### src/rtl/fetch_ctrl.sv
// Instruction-fetch sequencer: owns the PC, keeps one imem request in flight and
// buffers the returned word with its PC in a single output register toward decode.
module fetch_ctrl #(
  parameter int unsigned       XLEN     = 32,
  parameter logic [XLEN-1:0]   RESET_PC = '0
) (
  input  logic            clk,
  input  logic            rst,
  input  logic            fetch_en_i,
  input  logic            redirect_i,
  input  logic [XLEN-1:0] redirect_pc_i,
  output logic            imem_req_o,
  output logic [XLEN-1:0] imem_addr_o,
  input  logic            imem_gnt_i,
  input  logic            imem_rvalid_i,
  input  logic [XLEN-1:0] imem_rdata_i,
  output logic            instr_valid_o,
  output logic [XLEN-1:0] instr_o,
  output logic [XLEN-1:0] pc_o,
  input  logic            instr_ready_i
);

  typedef enum logic [1:0] {
    IDLE = 2'd0,
    REQ  = 2'd1,
    WAIT = 2'd2,
    DROP = 2'd3
  } state_e;

  localparam logic [XLEN-1:0] ALIGN_MASK = {{(XLEN-2){1'b1}}, 2'b00};
  localparam logic [XLEN-1:0] PC_STEP    = {{(XLEN-3){1'b0}}, 3'b100};

  state_e          state_q, state_d;
  logic [XLEN-1:0] pc_q, pc_d;
  logic [XLEN-1:0] instr_q, instr_d;
  logic [XLEN-1:0] pc_out_q, pc_out_d;
  logic            valid_q, valid_d;
  logic            load_s;
  logic            can_issue_s;
  logic            req_s;
  logic [XLEN-1:0] redir_pc_s;
  logic [XLEN-1:0] pc_inc_s;

  assign redir_pc_s  = redirect_pc_i & ALIGN_MASK;
  assign pc_inc_s    = pc_q + PC_STEP;
  // A request is only issued when the response is guaranteed a free output slot.
  assign can_issue_s = ~valid_q | instr_ready_i;
  assign req_s       = (state_q == REQ) & fetch_en_i & can_issue_s & ~redirect_i;

  assign imem_req_o    = req_s;
  assign imem_addr_o   = pc_q;
  assign instr_valid_o = valid_q;
  assign instr_o       = instr_q;
  assign pc_o          = pc_out_q;

  // Next-state, PC and output-register update logic.
  always_comb begin
    state_d  = state_q;
    pc_d     = pc_q;
    load_s   = 1'b0;
    case (state_q)
      IDLE: begin
        if (redirect_i) pc_d = redir_pc_s;
        else            pc_d = pc_q;
        if (fetch_en_i) state_d = REQ;
        else            state_d = IDLE;
      end
      REQ: begin
        if (redirect_i)                 pc_d    = redir_pc_s;
        else if (req_s & imem_gnt_i)    state_d = WAIT;
        else if (!fetch_en_i)           state_d = IDLE;
        else                            state_d = REQ;
      end
      WAIT: begin
        if (redirect_i) begin
          pc_d = redir_pc_s;
          if (imem_rvalid_i) state_d = REQ;
          else               state_d = DROP;
        end else if (imem_rvalid_i) begin
          load_s = 1'b1;
          pc_d   = pc_inc_s;
          if (fetch_en_i) state_d = REQ;
          else            state_d = IDLE;
        end else begin
          state_d = WAIT;
        end
      end
      DROP: begin
        // Stale response from before a redirect: swallow it, then resume.
        if (redirect_i) pc_d = redir_pc_s;
        else            pc_d = pc_q;
        if (imem_rvalid_i) state_d = REQ;
        else               state_d = DROP;
      end
      default: begin
        state_d = IDLE;
      end
    endcase

    if (redirect_i)                    valid_d = 1'b0;
    else if (load_s)                   valid_d = 1'b1;
    else if (valid_q & instr_ready_i)  valid_d = 1'b0;
    else                               valid_d = valid_q;

    if (load_s & ~redirect_i) begin
      instr_d  = imem_rdata_i;
      pc_out_d = pc_q;
    end else begin
      instr_d  = instr_q;
      pc_out_d = pc_out_q;
    end
  end

  // State and datapath registers.
  always_ff @(posedge clk) begin
    if (rst) begin
      state_q  <= IDLE;
      pc_q     <= RESET_PC;
      valid_q  <= 1'b0;
      instr_q  <= '0;
      pc_out_q <= '0;
    end else begin
      state_q  <= state_d;
      pc_q     <= pc_d;
      valid_q  <= valid_d;
      instr_q  <= instr_d;
      pc_out_q <= pc_out_d;
    end
  end

endmodule
### config.mk
export PLATFORM = asap7
export DESIGN_NAME = fetch_ctrl
export DESIGN_NICKNAME = d
export VERILOG_FILES = /design/src/rtl/fetch_ctrl.sv
export SDC_FILE = /design/constraint.sdc
export NUM_CORES = 1
export LEC_CHECK = 0
export BUFFER_PORTS_ARGS = -buffer_cell BUFx2_ASAP7_75t_R
export CAP_MARGIN = 0
export CELL_PAD_IN_SITES_DETAIL_PLACEMENT = 2
export CELL_PAD_IN_SITES_GLOBAL_PLACEMENT = 2
export CORE_UTILIZATION = 34
export CORNER = TC
export DETAILED_ROUTE_END_ITERATION = 10
export PLACE_DENSITY = 0.84
export SLEW_MARGIN = 20
export SYNTH_ARGS = -nofsm -noshare
export SYNTH_HDL_FRONTEND = slang
export SYNTH_SLANG_ARGS = --single-unit
### constraint.sdc
# times in ps, capacitances in fF
create_clock -name clk -period 555 [get_ports clk]
set_input_delay 111 -clock clk [delete_from_list [all_inputs] [get_ports clk]]
set_output_delay 111 -clock clk [all_outputs]
set_load 2 [all_outputs]
### asap7_excerpts/config.mk
# Excerpt of asap7/config.mk
# The design's config.mk overrides what is set with ?=.
export DONT_USE_CELLS          = *x1p*_ASAP7* *xp*_ASAP7*
export DONT_USE_CELLS          += SDF* ICG*
export PLACE_DENSITY ?= 0.60
export MIN_ROUTING_LAYER       ?= M2
export MIN_CLK_ROUTING_LAYER   ?= M4
export MAX_ROUTING_LAYER       ?= M7
### asap7_excerpts/tech.lef
# Excerpt of asap7/lef/asap7_tech_1x_201209.lef
LAYER M2
  TYPE ROUTING ;
  DIRECTION HORIZONTAL ;
  WIDTH 0.018 ;
  PITCH 0.045 0.036 ;
END M2
LAYER M3
  TYPE ROUTING ;
  DIRECTION VERTICAL ;
  PITCH 0.036 ;
  WIDTH 0.018 ;
END M3
LAYER M4
  TYPE ROUTING ;
  DIRECTION HORIZONTAL ;
  PITCH 0.048 ;
  WIDTH 0.024 ;
END M4
LAYER M5
  TYPE ROUTING ;
  DIRECTION VERTICAL ;
  PITCH 0.048 ;
  WIDTH 0.024 ;
END M5
LAYER M6
  TYPE ROUTING ;
  DIRECTION HORIZONTAL ;
  PITCH 0.064 ;
  WIDTH 0.032 ;
END M6
LAYER M7
  TYPE ROUTING ;
  DIRECTION VERTICAL ;
  PITCH 0.064 ;
  WIDTH 0.032 ;
  TYPE ROUTING ;
  DIRECTION VERTICAL ;
END M7
# Excerpt of asap7/lef/asap7sc7p5t_28_R_1x_220121a.lef
SITE asap7sc7p5t
  CLASS CORE ;
  SIZE 0.054 BY 0.270 ;
END asap7sc7p5t
### asap7_excerpts/setRC.tcl
# Excerpt of asap7/setRC.tcl
# Resistance in kohm and capacitance in fF, per um of wire. Final timing uses extracted values instead.
set_layer_rc -layer M2 -resistance 4.62311E-02 -capacitance 1.84542E-01
set_layer_rc -layer M3 -resistance 3.63251E-02 -capacitance 1.53955E-01
set_layer_rc -layer M4 -resistance 2.03083E-02 -capacitance 1.89434E-01
set_layer_rc -layer M5 -resistance 1.93005E-02 -capacitance 1.71593E-01
set_layer_rc -layer M6 -resistance 1.18619E-02 -capacitance 1.76146E-01
set_layer_rc -layer M7 -resistance 1.25311E-02 -capacitance 1.47030E-01
set_wire_rc -signal -resistance 3.23151E-02 -capacitance 1.73323E-01
set_wire_rc -clock -resistance 5.13971E-02 -capacitance 1.44549E-01
### asap7_excerpts/cells.lib
/* Parts of the Liberty data used for synthesis and timing (excerpt, values as in the source). It
   holds, for a selection of cell families, the type with the most total area after synthesis of the
   first run. It also covers part of the worst setup path after layout of the first run. Delay
   tables are given for some arcs of that path, cut to the rows and columns near its slews and
   loads. All files have the units and conditions of the first. Everything else is left out. */
/* asap7/lib/NLDM/asap7sc7p5t_INVBUF_RVT_TT_nldm_220122.lib.gz */
library (asap7sc7p5t_INVBUF_RVT_TT_nldm_211120) {
  delay_model : table_lookup;
  capacitive_load_unit (1,ff);
  leakage_power_unit : "1pW";
  time_unit : "1ps";
  voltage_unit : "1V";
  nom_temperature : 25;
  nom_voltage : 0.7;
  operating_conditions (PVT_0P7V_25C) {
    process : 1;
    temperature : 25;
    voltage : 0.7;
  }
  cell (INVx1_ASAP7_75t_R) {
    area : 0.04374;
    leakage_power () {
      value : 51.1588;
    }
    pin (Y) {
      direction : output;
      function : "!A";
    }
    pin (A) {
      direction : input;
      capacitance : 0.619928;
    }
  }
}
/* asap7/lib/NLDM/asap7sc7p5t_OA_RVT_TT_nldm_211120.lib.gz */
library (asap7sc7p5t_OA_RVT_TT_nldm_211120) {
  cell (OA211x2_ASAP7_75t_R) {
    area : 0.11664;
    leakage_power () {
      value : 158.446;
    }
    pin (Y) {
      direction : output;
      function : "(A1 * B * C) + (A2 * B * C)";
    }
    pin (A1) {
      direction : input;
      capacitance : 0.488092;
    }
    pin (A2) {
      direction : input;
      capacitance : 0.516908;
    }
    pin (B) {
      direction : input;
      capacitance : 0.393812;
    }
    pin (C) {
      direction : input;
      capacitance : 0.404454;
    }
  }
}
/* asap7/lib/NLDM/asap7sc7p5t_SEQ_RVT_TT_nldm_220123.lib */
library (asap7sc7p5t_SEQ_RVT_TT_nldm_220123) {
  lu_table_template (delay_template_7x7) {
    variable_1 : input_net_transition;
    variable_2 : total_output_net_capacitance;
  }
  cell (DFFHQNx1_ASAP7_75t_R) {
    area : 0.2916;
    leakage_power () {
      value : 229.737;
    }
    pin (QN) {
      direction : output;
      function : "IQN";
      timing () {
        related_pin : "CLK";
        timing_sense : non_unate;
        timing_type : rising_edge;
        cell_fall (delay_template_7x7) {
          index_1 ("20, 40");
          index_2 ("1.44, 2.88, 5.76");
          values ( \
            "55.6394, 63.9543, 76.3841", \
            "61.2689, 69.5821, 82.014" \
          );
        }
      }
    }
    pin (CLK) {
      direction : input;
      capacitance : 0.474736;
    }
    pin (D) {
      direction : input;
      capacitance : 0.558822;
    }
    ff (IQN,IQNN) {
      clocked_on : "CLK";
      next_state : "!D";
    }
  }
}
/* asap7/lib/NLDM/asap7sc7p5t_SIMPLE_RVT_TT_nldm_211120.lib.gz */
library (asap7sc7p5t_SIMPLE_RVT_TT_nldm_211120) {
  lu_table_template (delay_template_7x7_x1) {
    variable_1 : input_net_transition;
    variable_2 : total_output_net_capacitance;
  }
  cell (AND4x2_ASAP7_75t_R) {
    area : 0.11664;
    pin (Y) {
      direction : output;
      function : "(A * B * C * D)";
      timing () {
        related_pin : "D";
        timing_sense : positive_unate;
        timing_type : combinational;
        cell_fall (delay_template_7x7_x1) {
          index_1 ("5, 10, 20, 40");
          index_2 ("1.44, 2.88, 5.76");
          values ( \
            "18.4164, 21.4254, 26.6338", \
            "20.1994, 23.2069, 28.4141", \
            "23.9478, 26.9531, 32.1482", \
            "30.5664, 33.6247, 38.9605" \
          );
        }
      }
    }
    pin (A) {
      direction : input;
      capacitance : 0.594102;
    }
    pin (B) {
      direction : input;
      capacitance : 0.551155;
    }
    pin (C) {
      direction : input;
      capacitance : 0.548683;
    }
    pin (D) {
      direction : input;
      capacitance : 0.565816;
    }
  }
  cell (OR4x1_ASAP7_75t_R) {
    area : 0.10206;
    pin (Y) {
      direction : output;
      function : "(A) + (B) + (C) + (D)";
      timing () {
        related_pin : "A";
        timing_sense : positive_unate;
        timing_type : combinational;
        cell_fall (delay_template_7x7_x1) {
          index_1 ("40, 80, 160");
          index_2 ("5.76, 11.52");
          values ( \
            "62.2446, 81.9758", \
            "71.8602, 91.7959", \
            "84.9738, 105.066" \
          );
        }
      }
      timing () {
        related_pin : "B";
        timing_sense : positive_unate;
        timing_type : combinational;
        cell_fall (delay_template_7x7_x1) {
          index_1 ("40, 80");
          index_2 ("2.88, 5.76, 11.52");
          values ( \
            "52.866, 63.899, 83.5631", \
            "60.4896, 71.8317, 91.7006" \
          );
        }
      }
      timing () {
        related_pin : "D";
        timing_sense : positive_unate;
        timing_type : combinational;
        cell_fall (delay_template_7x7_x1) {
          index_1 ("20, 40, 80");
          index_2 ("0.72, 1.44");
          values ( \
            "39.549, 43.6281", \
            "42.9612, 47.0284", \
            "47.8582, 52.0525" \
          );
        }
      }
    }
    pin (A) {
      direction : input;
      capacitance : 0.596175;
    }
    pin (B) {
      direction : input;
      capacitance : 0.551855;
    }
    pin (C) {
      direction : input;
      capacitance : 0.547777;
    }
    pin (D) {
      direction : input;
      capacitance : 0.567232;
    }
  }
}
# The excerpt's cells in the synthesized netlist of the first run
# cell_type count area_um2
set synth_cells_by_type {}
lappend synth_cells_by_type {DFFHQNx1 95 27.702}
lappend synth_cells_by_type {OA211x2 75 8.748}
lappend synth_cells_by_type {INVx1 101 4.418}
lappend synth_cells_by_type {OR4x1 20 2.041}
lappend synth_cells_by_type {AND4x2 1 0.117}
lappend synth_cells_by_type {{other types (28)} 270 25.952}
lappend synth_cells_by_type {total 562 68.978}

# Worst setup path after layout of the first run, arc by arc
# Extracted parasitics: loads include the wires, and delays are computed at the effective capacitance, not at the whole load.
dict set report layout_launch {
  kind {flip-flop to flip-flop}
  launch_clock_arrival_ps 65.2
}
# cell_type pins edge_in_out wire_delay_in_ps in_slew_ps load_cap_fF arc_delay_ps out_arrival_ps
set layout_arcs {}
lappend layout_arcs {DFFHQNx1 {CLK to QN} {rise to fall} 0.0 26.6 5.61 77.3 142.4}
lappend layout_arcs {OR4x1 {A to Y} {fall to fall} 0.6 53.9 8.56 74.2 217.2}
lappend layout_arcs {OR4x1 {A to Y} {fall to fall} 2.2 70.9 8.33 77.5 296.9}
lappend layout_arcs {OR4x1 {B to Y} {fall to fall} 2.5 69.6 3.75 61.7 361.1}
lappend layout_arcs {OR4x1 {D to Y} {fall to fall} 0.5 37.0 0.90 43.5 405.0}
lappend layout_arcs {AND4x2 {D to Y} {fall to fall} 0.1 16.0 0.65 20.8 425.9}
dict set report layout_capture {
  t_arrival_ps 426.0
  required_ps 619.6
  setup_slack_ps 193.7
}

==> run summary, run 1 <==
The flow ran to the end, and the final reports show no timing, DRC or antenna violations. By instance count, the leading cell after synthesis is INVx1_ASAP7_75t_R. The area of all sequential standard cells is 27.7 µm². The complex-gate fraction of the synthesized area is 0.250, and the number of H-tree branching levels is 3. The final worst-path cycle share is 0.651. The transition time of the tightest slew-check pin was 118 ps. Dividing the detail-routed wire length by the instance count gives 2.38 µm. The post-synthesis share of cell area spent on and, or, nand and nor gates came out at 0.212. The final route contains 5,510 vias.

The distinct cell type count after synthesis is 33. The run gives 92 as the number of DRC markers after the initial detailed-route iteration. For this design the ratio of total power to cell area is 4870 nW/µm². The logs give 33.0 µm² for the multi-input gate area in the final layout and 768 for the final net count. Between clock sinks in the finished design, the worst skew comes to 5.19 ps. Entering global routing, the biggest net connects 56 pins. The kind of path behind the tightest hold check is in2reg.

169 I/O pins were placed. The primary flip-flop cell chosen by synthesis mapping was DFFHQNx1_ASAP7_75t_R. Counting every instance in the synthesized netlist gives 562.

The number of storage elements in the synthesis netlist was 95; the worst endpoint data arrival time was 426 ps. Timing would allow up to 2770 MHz. The final count of negative-setup-slack endpoints was 0; the number of clock sinks was 95. The placement-stage worst setup slack came out at 182 ps.

The xor/xnor cell area share of the yosys netlist was 0.0163. STA classifies the critical path startpoint as a register. The tools report the via count of the first global-routing pass as 5,631.

Max-cap violations in this run came to 0. The repair_antennas step left the layout with diodes totalling 0. The floorplan has 52 rows.

The commonest cells after synthesis are INVx1_ASAP7_75t_R (101), DFFHQNx1_ASAP7_75t_R (95), OA211x2_ASAP7_75t_R (75), OR2x2_ASAP7_75t_R (47), BUFx2_ASAP7_75t_R (44). After clock tree synthesis, the repair step resized 0 gates. The tools report the portion of the post-synthesis area used by sequential elements as 0.402.

The tools report the DRC violation count after routing as 0. Hold repair after CTS inserted 0 buffers. Measured along the x axis, the die boundary spans 16.2 µm.

After layout, the minimum clock period comes to 361 ps. The post-synthesis share of cell area spent on full adders, half adders and majority gates is 0, and the routability-driven placement congestion ratio is 0.535. The chip height is 16.2 µm, and the number of routed nets with antenna violations is 0. Setup slack closes at 194 ps. The later pin in the worst-skew pair is clocked with a latency of 67 ps. Required time reported for the critical path endpoint: 620 ps. For the count of buffers added by post-CTS timing repair for setup, the log shows 0.

The startpoint-to-endpoint class of the critical path is reg2reg. The die outline area was 264 µm². From synthesis to final layout, the design area changed by 20.4%. The ratio of cells with drive above 1 in the final layout is 0.486.

TritonCTS buffer count: 9. TritonCTS built the clock tree. The final hold violation count is 0, and the total grt overflow is 0. Total of buffers placed on input and output ports: 162.

Clock root buffer: BUFx4_ASAP7_75t_R. The average footprint of a synthesized cell works out to 0.123 µm². The clock transition time at the flip-flop clock pins of the worst setup and hold paths works out to 27 ps.

The layout filler cell count came out at 1,277. The max-slew violation total from the final report is 0, and the maximum count of clock buffers along a single path is 2. Total track usage: 0.0876. The run gives 0.630 as the relative slew slack. The share of the synthesized area in the top cell type came out at 0.402. The design draws 0.000405 W.

By area the synthesized netlist is led by DFFHQNx1_ASAP7_75t_R (40%), OA211x2_ASAP7_75t_R (13%), INVx1_ASAP7_75t_R (6.4%), OR2x2_ASAP7_75t_R (6.0%), BUFx2_ASAP7_75t_R (4.7%). The leakage power was 80.5 nW. Post-DP HPWL: 1.43 mm.

Top cell type by total area after synthesis: DFFHQNx1_ASAP7_75t_R. The effective utilization at floorplan was 0.346. After synthesis, the largest family of logic cells by area is compound AO/OA/AOI/OAI gates. For this run, the detailed router's first-pass iteration total came to 4. The mapped netlist covers 69.0 µm². In the final timing run, aggregate negative setup slack is 0 ps.

Along the worst path, the maximum fanout reaches 10. The warning count from the yosys run was 1. Setup repair after global routing left no endpoint under its margin. The fraction of synthesis flops using an asynchronous set or reset pin is 0, and the number of vias per cell after detailed routing is 6.85.

After detailed routing, the total wire length is 1.91 mm. STA classifies the critical path endpoint as a register. In this run the standard cell core region covers 199 µm². VDD sags by at most 0.00160 V. The first global-routing pass estimated 2.94 mm of wire.
## metrics by stage
stage               area, µm²  utilization  instances  hold WS, ps
floorplan                69.1            -        565         65.2
global placement         81.0        0.406        790         70.6
detailed placement       81.0        0.406        790         70.5
CTS                      83.0        0.416        804         66.4
global route             83.0        0.416        804         65.2
finish                   83.0        0.416        804         69.8
## worst max-delay path: stages (launching register included)
cell,delay [ps]
DFFHQNx1_ASAP7_75t_R,77
OR4x1_ASAP7_75t_R,74
OR4x1_ASAP7_75t_R,78
OR4x1_ASAP7_75t_R,62
OR4x1_ASAP7_75t_R,43
AND4x2_ASAP7_75t_R,21
## metal layers
metal	vias to the layer above	wire length, µm	global-route usage
M5	0	85	0.0304
M4	84	168	0.0317
M7	-	0	0
M2	2977	772	0.188
M3	289	887	0.176
M1	2160	-	-
M6	0	0	0
## registers in the layout (all words and copies together) (netlist names)
name and flops:
imem_addr_o 30, instr_o 32, state_q 2, pc_o 30, instr_valid_o 1
## worst paths after layout
check / from / endpoint / slack, ps / cells after the start
min: imem_gnt_i / state_q[1]$_SDFFE_PP0P_ / 70 / 3
max: imem_addr_o[2]$_SDFFE_PP0P_ / imem_addr_o[31]$_SDFFE_PP0P_ / 194 / 5
min reg2reg: imem_addr_o[5]$_SDFFE_PP0P_ / imem_addr_o[5]$_SDFFE_PP0P_ / 71 / 1
max reg2reg: imem_addr_o[2]$_SDFFE_PP0P_ / imem_addr_o[31]$_SDFFE_PP0P_ / 194 / 5
## report_power, final
group	internal, W	switching (W)	total (W)
clock	0.0000709	0.0000691	0.000140
combinational	0.0000248	0.0000244	0.0000493
sequential	0.000207	0.00000812	0.000215
## area by class of cell
cell class / instances / share of cell area
clock buffers: 13 / 0.0239
clock inverters: 1 / 0.000878
inverters: 101 / 0.0534
multi-input cells: 316 / 0.397
flip-flops and latches: 95 / 0.334
well taps: 104 / 0.0365
tie cells: 4 / 0.00211
repair buffers: 170 / 0.152
## cells by family after synthesis
family / Yosys count
AND/OR/NAND/NOR: 159
AO/OA/AOI/OAI: 150
buffers and inverters: 150
other: 1
XOR/XNOR: 7
flip-flops: 95
## cell usage in the layout, fill, tap and decap left out, drive strengths merged
cell / count
DFFHQN: 95
AND4: 5
OR3: 24
TIELO: 4
NAND2: 32
NAND3: 1
OR4: 20
AO21: 22
AOI21: 4
OA211: 75
OA21: 21
OAI21: 7
XNOR2: 7
NOR2: 9
BUF: 183
OR5: 3
AOI22: 1
AND2: 3
OAI22: 6
AOI221: 1
AND5: 2
AO32: 5
AND3: 11
OR2: 47
AOI211: 3
NOR3: 2
AO22: 1
INV: 102
OA31: 1
AO221: 3
No activity file was read; power rests on OpenSTA's default activity.
==> run 2, diff against run 1 <==
ABC_AREA = 1   (was default)
CORE_UTILIZATION = 33   (was 34)
PLACE_DENSITY = 0.81   (was 0.84)
clock period = 360 ps   (was 555 ps; I/O delays follow)
==> run 2 against run 1 <==
Effect of this change:
- area after synthesis is 9.7% higher
- sequential cell count stayed put
- sequential power is 53% higher
- total power is 48% higher
- clock skew is 0.10 ps higher
- via count is 5.3% higher
- synthesized cell count is 13% higher
- core utilization is 1.4 points lower
- largest power group unchanged
==> run summary, run 2 <==
Across the run, the number of max-cap violations was 0. The die outline area was 294 µm²; the total grt overflow was 0. The standard cell core area was 224 µm²; the length in cells of the worst reg-to-reg path was 7. The share of the synthesized area in the top cell type came out at 0.366. The run finished with clean final reports.

Yosys attributes the largest share of cell area to DFFHQNx1_ASAP7_75t_R (37%), OA21x2_ASAP7_75t_R (18%), NAND2x1_ASAP7_75t_R (7.1%), NOR2x1_ASAP7_75t_R (6.7%), INVx1_ASAP7_75t_R (6.3%). Traced cell by cell, the critical path runs through INVx3 > AND3x1 > NOR2x2 > INVx2 > OA21x2 > NAND2x1 > AOI21x1. The routed design has 2.08 mm of wire. The first global-routing pass estimated 3.21 mm of wire.

DFFHQNx1_ASAP7_75t_R takes more of the synthesized area than any other cell. The transition time of the tightest slew-check pin was 122 ps. The distinct cell type count after synthesis is 32. Counting the fill cells in the layout gives 1,457.

169 I/O pins were placed. Setup slack on the worst reg-to-reg path comes out at 43 ps. The maximum fanout count along the critical path was 14; the total of buffers placed on input and output ports was 162.

The startpoint-to-endpoint class of the critical path is reg2reg. The final worst-path cycle share is 0.880, and the number of clock sinks is 95. Data on the critical path is required at its endpoint by 413 ps.

The slowest stage of the critical path belongs to the cell DFFHQNx1_ASAP7_75t_R. Average wire per standard cell: 2.32 µm. The time the final worst path needs with I/O delays and setup was 317 ps; the hold-critical path depth was 3. The clock transition time at the flip-flop clock pins of the worst setup and hold paths is 31 ps.

The warning count from the yosys run is 1, and the number of cells upsized or downsized after cts is 0. Summed over all failing endpoints, the final setup total negative slack is 0 ps. The highest cell delay on the worst timing path was 69 ps. The end point of the worst hold path is state_q[1]$_SDFFE_PP0P_. For this design the static power due to leakage is 81.3 nW. In the synthesized netlist the dominant register cell turns out to be DFFHQNx1_ASAP7_75t_R. The routability-driven placement congestion ratio came out at 0.548. The min-delay analysis places its worst path in the category in2reg. No sink is reached through more buffers than the 2 on the longest clock path.

For this design the ratio of total power to cell area is 6650 nW/µm². The netlist area before placement is 75.6 µm². Post-layout utilization of the core: 0.402. The DRC violation count after routing was 0; the post-DP HPWL was 1.60 mm. The startpoint of the lowest-slack register-to-register path is state_q[1]$_SDFFE_PP0P_.

In this run the remaining antenna-violating nets after routing total 0. Ratio of cells with drive above 1 in the final layout: 0.455. For the relative slew slack, the log shows 0.617. The run gives 0 as the number of inserted diodes. For the final net count, the log shows 855. After clock tree synthesis, the flow added hold-fix buffers numbering 0. TritonCTS built the clock tree. For the insertion delay to the later sink of the worst-skew pair, the log shows 68 ps.

Entering global routing, the biggest net connects 66 pins. In the layout the commonest cells are BUFx2_ASAP7_75t_R (162), OA21x2_ASAP7_75t_R (130), INVx1_ASAP7_75t_R (108). The total track usage is 0.0855, and the TritonCTS buffer count is 9. Synthesis handed over a netlist of 634 instances. Setup repair after global routing left no endpoint under its margin.

The endpoint kind of the worst setup timing path is a register. The H-tree was split into 3 levels. Flip-flop count of the largest register after layout: 32.

For this block, the via count after detailed routing is 5,803. On the final layout, the worst clock skew is 5.29 ps. The number of vias per cell after detailed routing is 6.45.

For the number of DRC markers after the initial detailed-route iteration, the log shows 75. The run gives 6,076 as the via count of the first global-routing pass. The critical path contains buffers and inverters numbering 2 combined.

The final hold violation count is 0, and the worst endpoint data arrival time is 370 ps. The effective utilization at floorplan was 0.338. The tools report the portion of the post-synthesis area used by sequential elements as 0.366. In the synthesized netlist, the cells that appear most often are OA21x2_ASAP7_75t_R (130), INVx1_ASAP7_75t_R (109), DFFHQNx1_ASAP7_75t_R (95), NAND2x1_ASAP7_75t_R (61), NOR2x1_ASAP7_75t_R (58). The max-slew violation total from the final report was 0. Reg-to-reg critical path endpoint: imem_addr_o[30]$_SDFFE_PP0P_.

From synthesis to final layout, the design area changed by 18.9%. Type of origin of the critical path: a register. The cell family contributing the most delay on the critical path is simple AND/OR/NAND/NOR gates. The floorplan has 55 rows. For the number of search-and-repair iterations in the first detailed-routing pass, the log shows 3. The worst hold path begins at imem_gnt_i. Setup violations remaining at the end of the flow were counted as 0. The average footprint of a synthesized cell works out to 0.119 µm². Measured along the y axis, the die boundary spans 17.1 µm. Clock tree synthesis selected as its root buffer the cell BUFx4_ASAP7_75t_R. VDD sags by at most 0.00157 V. Counting flops and latches in the post-synthesis netlist gives 95. The most common cell in the netlist was OA21x2_ASAP7_75t_R.

The fraction of synthesis flops using an asynchronous set or reset pin works out to 0. Post-CTS timing repair inserted 0 buffers for setup. The most common library cell in the layout ignoring fill and taps was BUFx2_ASAP7_75t_R. The maximum achievable frequency was 3160 MHz; the die span in x was 17.1 µm.
==> run 2: kinds of logic after synthesis <==
logic type,after synthesis,share of synthesized area
AOI/OAI and AO/OA,218,0.310
and+or+nand+nor,165,0.203
buffers and inverters,154,0.119
DFF,95,0.366
xor gates and xnor gates,1,0.00212
other,1,0.000578
==> run 2: how the worst max path moves through the flow <==
stage,startpoint,end,slack (ps),cells past startpoint
floorplan,redirect_i,imem_req_o,108,4
global placement,imem_rvalid_i,imem_addr_o[30]$_SDFFE_PP0P_,46,7
detailed placement,imem_rvalid_i,imem_addr_o[30]$_SDFFE_PP0P_,44,7
CTS,state_q[1]$_SDFFE_PP0P_,imem_addr_o[30]$_SDFFE_PP0P_,45,7
global route,state_q[1]$_SDFFE_PP0P_,imem_addr_o[30]$_SDFFE_PP0P_,36,7
finish,state_q[1]$_SDFFE_PP0P_,imem_addr_o[30]$_SDFFE_PP0P_,43,7
==> run 2: final cells by class <==
cell class	count	area, µm²	share of cell area
clock buffer	10	1.04	0.0115
clock inverter	6	0.729	0.00810
inverter	117	5.28	0.0587
multi-input combinational	384	38.9	0.432
sequential	95	27.7	0.308
tap	110	3.21	0.0357
tie	4	0.175	0.00194
timing repair buffer	173	12.9	0.144
==> run 2: report_power, final <==
group / switching, W / internal, W / leakage, nW
clock: 0.000117 / 0.0000591 / 1.81
combinational: 0.0000473 / 0.0000450 / 58.5
sequential: 0.0000108 / 0.000319 / 21.0
total: 0.000175 / 0.000423 / 81.3
==> run 2: metrics by stage <==
step	hold slack, ps	setup WS (ps)	cell area [µm²]	power [W]	std cells
detailed placement	67.4	44.4	88.2	0.000436	883
floorplan	66.0	108	75.8	0.000407	637
global placement	67.3	45.9	88.2	0.000434	883
CTS	22.1	45.4	90.0	0.000604	899
global route	19.5	35.8	90.0	0.000616	899
finish	23.8	43.2	90.0	0.000598	899
==> run 2: worst min-delay path, cell delays in order <==
cell                 delay, ps
BUFx2_ASAP7_75t_R           18
AOI22x1_ASAP7_75t_R         10
NOR2x1_ASAP7_75t_R           9
==> run 2: metal layers <==
metal  GRT usage  vias up  wire length [µm]  share of wire
M7             0        -                 0              0
M6             0        0                 0              0
M5        0.0270        0                81          0.039
M4        0.0264       83               140          0.067
M3         0.174      257               994           0.48
M2         0.188     3148               868           0.42
M1             -     2315                 -              -
==> run 3, diff against run 2 <==
CTS_BUF_LIST = BUFx8_ASAP7_75t_R   (was default)
PLACE_DENSITY = default   (was 0.81)
PLACE_DENSITY_LB_ADDON = 0.15   (was default)
==> run 3 against run 2 <==
Effect of this change:
- count of clock-buffer cells in the layout is 1 lower
- maximum frequency up 2.4%
- hold slack improved by 12 ps
- cell count unchanged
- critical path depth is 1 lower
- via count shrank 0.10%
- global-route usage fell by 0.099 points
- wire length decreased by 1.3%
- sequential power barely moved
- clock skew shrank 0.23 ps
- combinational power shrank 0.4%
- largest cell class unchanged
- largest power group unchanged
==> run summary, run 3 (synthesized netlist as in run 2, its figures left out) <==
The flow ran to the end, and the final reports show no timing, DRC or antenna violations. The tools report the final hold violation count as 0. The final net count was 855; the routing usage on M3 was 0.164.

For the setup TNS, the log shows 0 ps. The die outline area was 294 µm². The first detailed-routing pass ran for 4 iterations. The endpoint kind of the worst setup timing path was a register.

STA puts the critical path data required time at 406 ps. Pin placement for this block handled 169 I/O pins. The most common library cell in the layout ignoring fill and taps is BUFx2_ASAP7_75t_R. Summing all non-filler instances in the final layout gives an area of 90.6 µm². The hold buffer count at CTS is 0, and the total track usage is 0.0846.

After legalization and detailed placement, the total HPWL measured 1.57 mm. The clock transition time at the flip-flop clock pins of the worst setup and hold paths was 22 ps. The critical path is of the reg2reg type.

The clock arrives with 5.06 ps of skew. The total length of routed wires was 2.06 mm. In this run the cell area measured after placement is 88.2 µm². The tools report the clock root buffer as BUFx8_ASAP7_75t_R. The run gives 57 ps as the insertion delay to the later sink of the worst-skew pair. Kind of path behind the tightest hold check: in2reg. Once layout is complete, the cells apart from fillers number 899. Buffers inserted during clock tree synthesis total 9. The total of buffers placed on input and output ports was 162; the number of vias per cell after detailed routing was 6.45. The routability-driven placement congestion ratio came out at 0.547. TritonCTS built the clock tree. Setup repair after global routing left no endpoint under its margin. The logs give 95 for the number of clock sinks and 51 ps for the slack of the worst reg-to-reg path. After clock tree synthesis, the setup repair step added 0 buffers. Of all nets on the critical path, the largest fanout is 36. The global-route layer with the greatest usage was M2. Hold timing on the final database bottoms out at a slack of 35.8 ps. The floorplan row count is 55.

The final worst-path cycle share came out at 0.859. Counting cells, the worst reg-to-reg path comes to 6. The via count of the first global-routing pass is 6,069, and the maximum achievable frequency is 3230 MHz. The number of routed nets with antenna violations is 0, and the ratio of cells with drive above 1 in the final layout is 0.454. The tools report the maximum vdd drop as 0.00169 V.

The tools report the final count of negative-setup-slack endpoints as 0. After detailed routing, the number of remaining DRC violations is 0. The core region is 224 µm². The design draws 0.000639 W. Along the worst hold path, the cell count comes to 3. In this run the power density over the cells is 7060 nW/µm². The H-tree generated during clock tree synthesis spans 3 levels. From bottom edge to top edge, the die measures 17.1 µm.

Via count of the routed design: 5,797. The max-slew violation total from the final report is 0, and the time the final worst path needs with I/O delays and setup is 309 ps. STA classifies the critical path startpoint as a register. Layout-stage area growth over the synthesis result: 19.8%. The transition time of the tightest slew-check pin was 139 ps. After the first detailed-routing iteration, the DRC count stood at 74.

Entering global routing, the biggest net connects 66 pins. The register with the most flip-flops in the layout has 32 of them. The max-cap check violation count is 0, and the first-pass GRT wire length is 3.21 mm. Number of placed instances with taps included: 883. For the M2 capacity usage during global routing, the log shows 0.194. The number of antenna diodes in the final layout is 0.

The worst endpoint data arrival time was 355 ps; the die span in x was 17.1 µm. The tools report the routing usage on M4 as 0.0278. Relative slew slack: 0.566. In this run the deepest clock path goes through 2 buffers. In this run the static leakage power is 82.3 nW. The total grt overflow was 0.

Leaving out fill and tap cells, the most frequent cells in the layout are BUFx2_ASAP7_75t_R (162), OA21x2_ASAP7_75t_R (130), INVx1_ASAP7_75t_R (109). The tools report the effective utilization at floorplan as 0.338. Once the clock tree was built, the resizer swapped 0 gates to a different size. Dividing the detail-routed wire length by the instance count gives 2.29 µm.
[run 3: changes by cell type in the layout (fill, tap and decap cells not counted), sizes merged]
cell	before	now
BUF	183	182
INV	122	123
[run 3: area by class of cell]
class,instances,area [µm²]
fill,1479,133
multi-input combinational,384,38.9
sequential,95,27.7
timing repair buffer,173,12.9
inverter,117,5.28
tap,110,3.21
clock buffer,9,1.57
clock inverter,7,0.802
tie,4,0.175
[run 3: metrics by stage]
| step | worst slack [ps] | util |
|---|---|---|
| floorplan | 108 | - |
| global placement | 46.1 | 0.394 |
| detailed placement | 46.6 | 0.394 |
| CTS | 54.0 | 0.405 |
| global route | 44.1 | 0.405 |
| finish | 50.7 | 0.405 |
[run 3: critical path, cell delays in order, from the launching register on]
cell                  delay (ps)
DFFHQNx1_ASAP7_75t_R          65
INVx3_ASAP7_75t_R             19
AND3x1_ASAP7_75t_R            46
NAND2x2_ASAP7_75t_R           19
INVx3_ASAP7_75t_R             33
BUFx6f_ASAP7_75t_R            43
OA21x2_ASAP7_75t_R            35
[run 3: power breakdown]
group          switching, W  total (W)  internal (W)
clock network      0.000122   0.000217     0.0000948
logic             0.0000469  0.0000920     0.0000450
registers         0.0000106   0.000331      0.000320
total              0.000180   0.000639      0.000460
[run 3: worst paths after layout]
check	start	endpoint
worst max register to register	state_q[1]$_SDFFE_PP0P_	pc_o[5]$_SDFFE_PP0P_
worst min register to register	instr_o[17]$_SDFFE_PP0P_	instr_o[17]$_SDFFE_PP0P_
worst max-delay path	state_q[1]$_SDFFE_PP0P_	pc_o[5]$_SDFFE_PP0P_
worst min-delay path	imem_gnt_i	state_q[1]$_SDFFE_PP0P_
[run 3: metal layers]
| layer | wire length [µm] | up-vias |
|---|---|---|
| M7 | 0 | - |
| M6 | 0 | 0 |
| M5 | 87 | 0 |
| M4 | 128 | 86 |
| M3 | 946 | 258 |
| M2 | 894 | 3138 |
| M1 | - | 2315 |
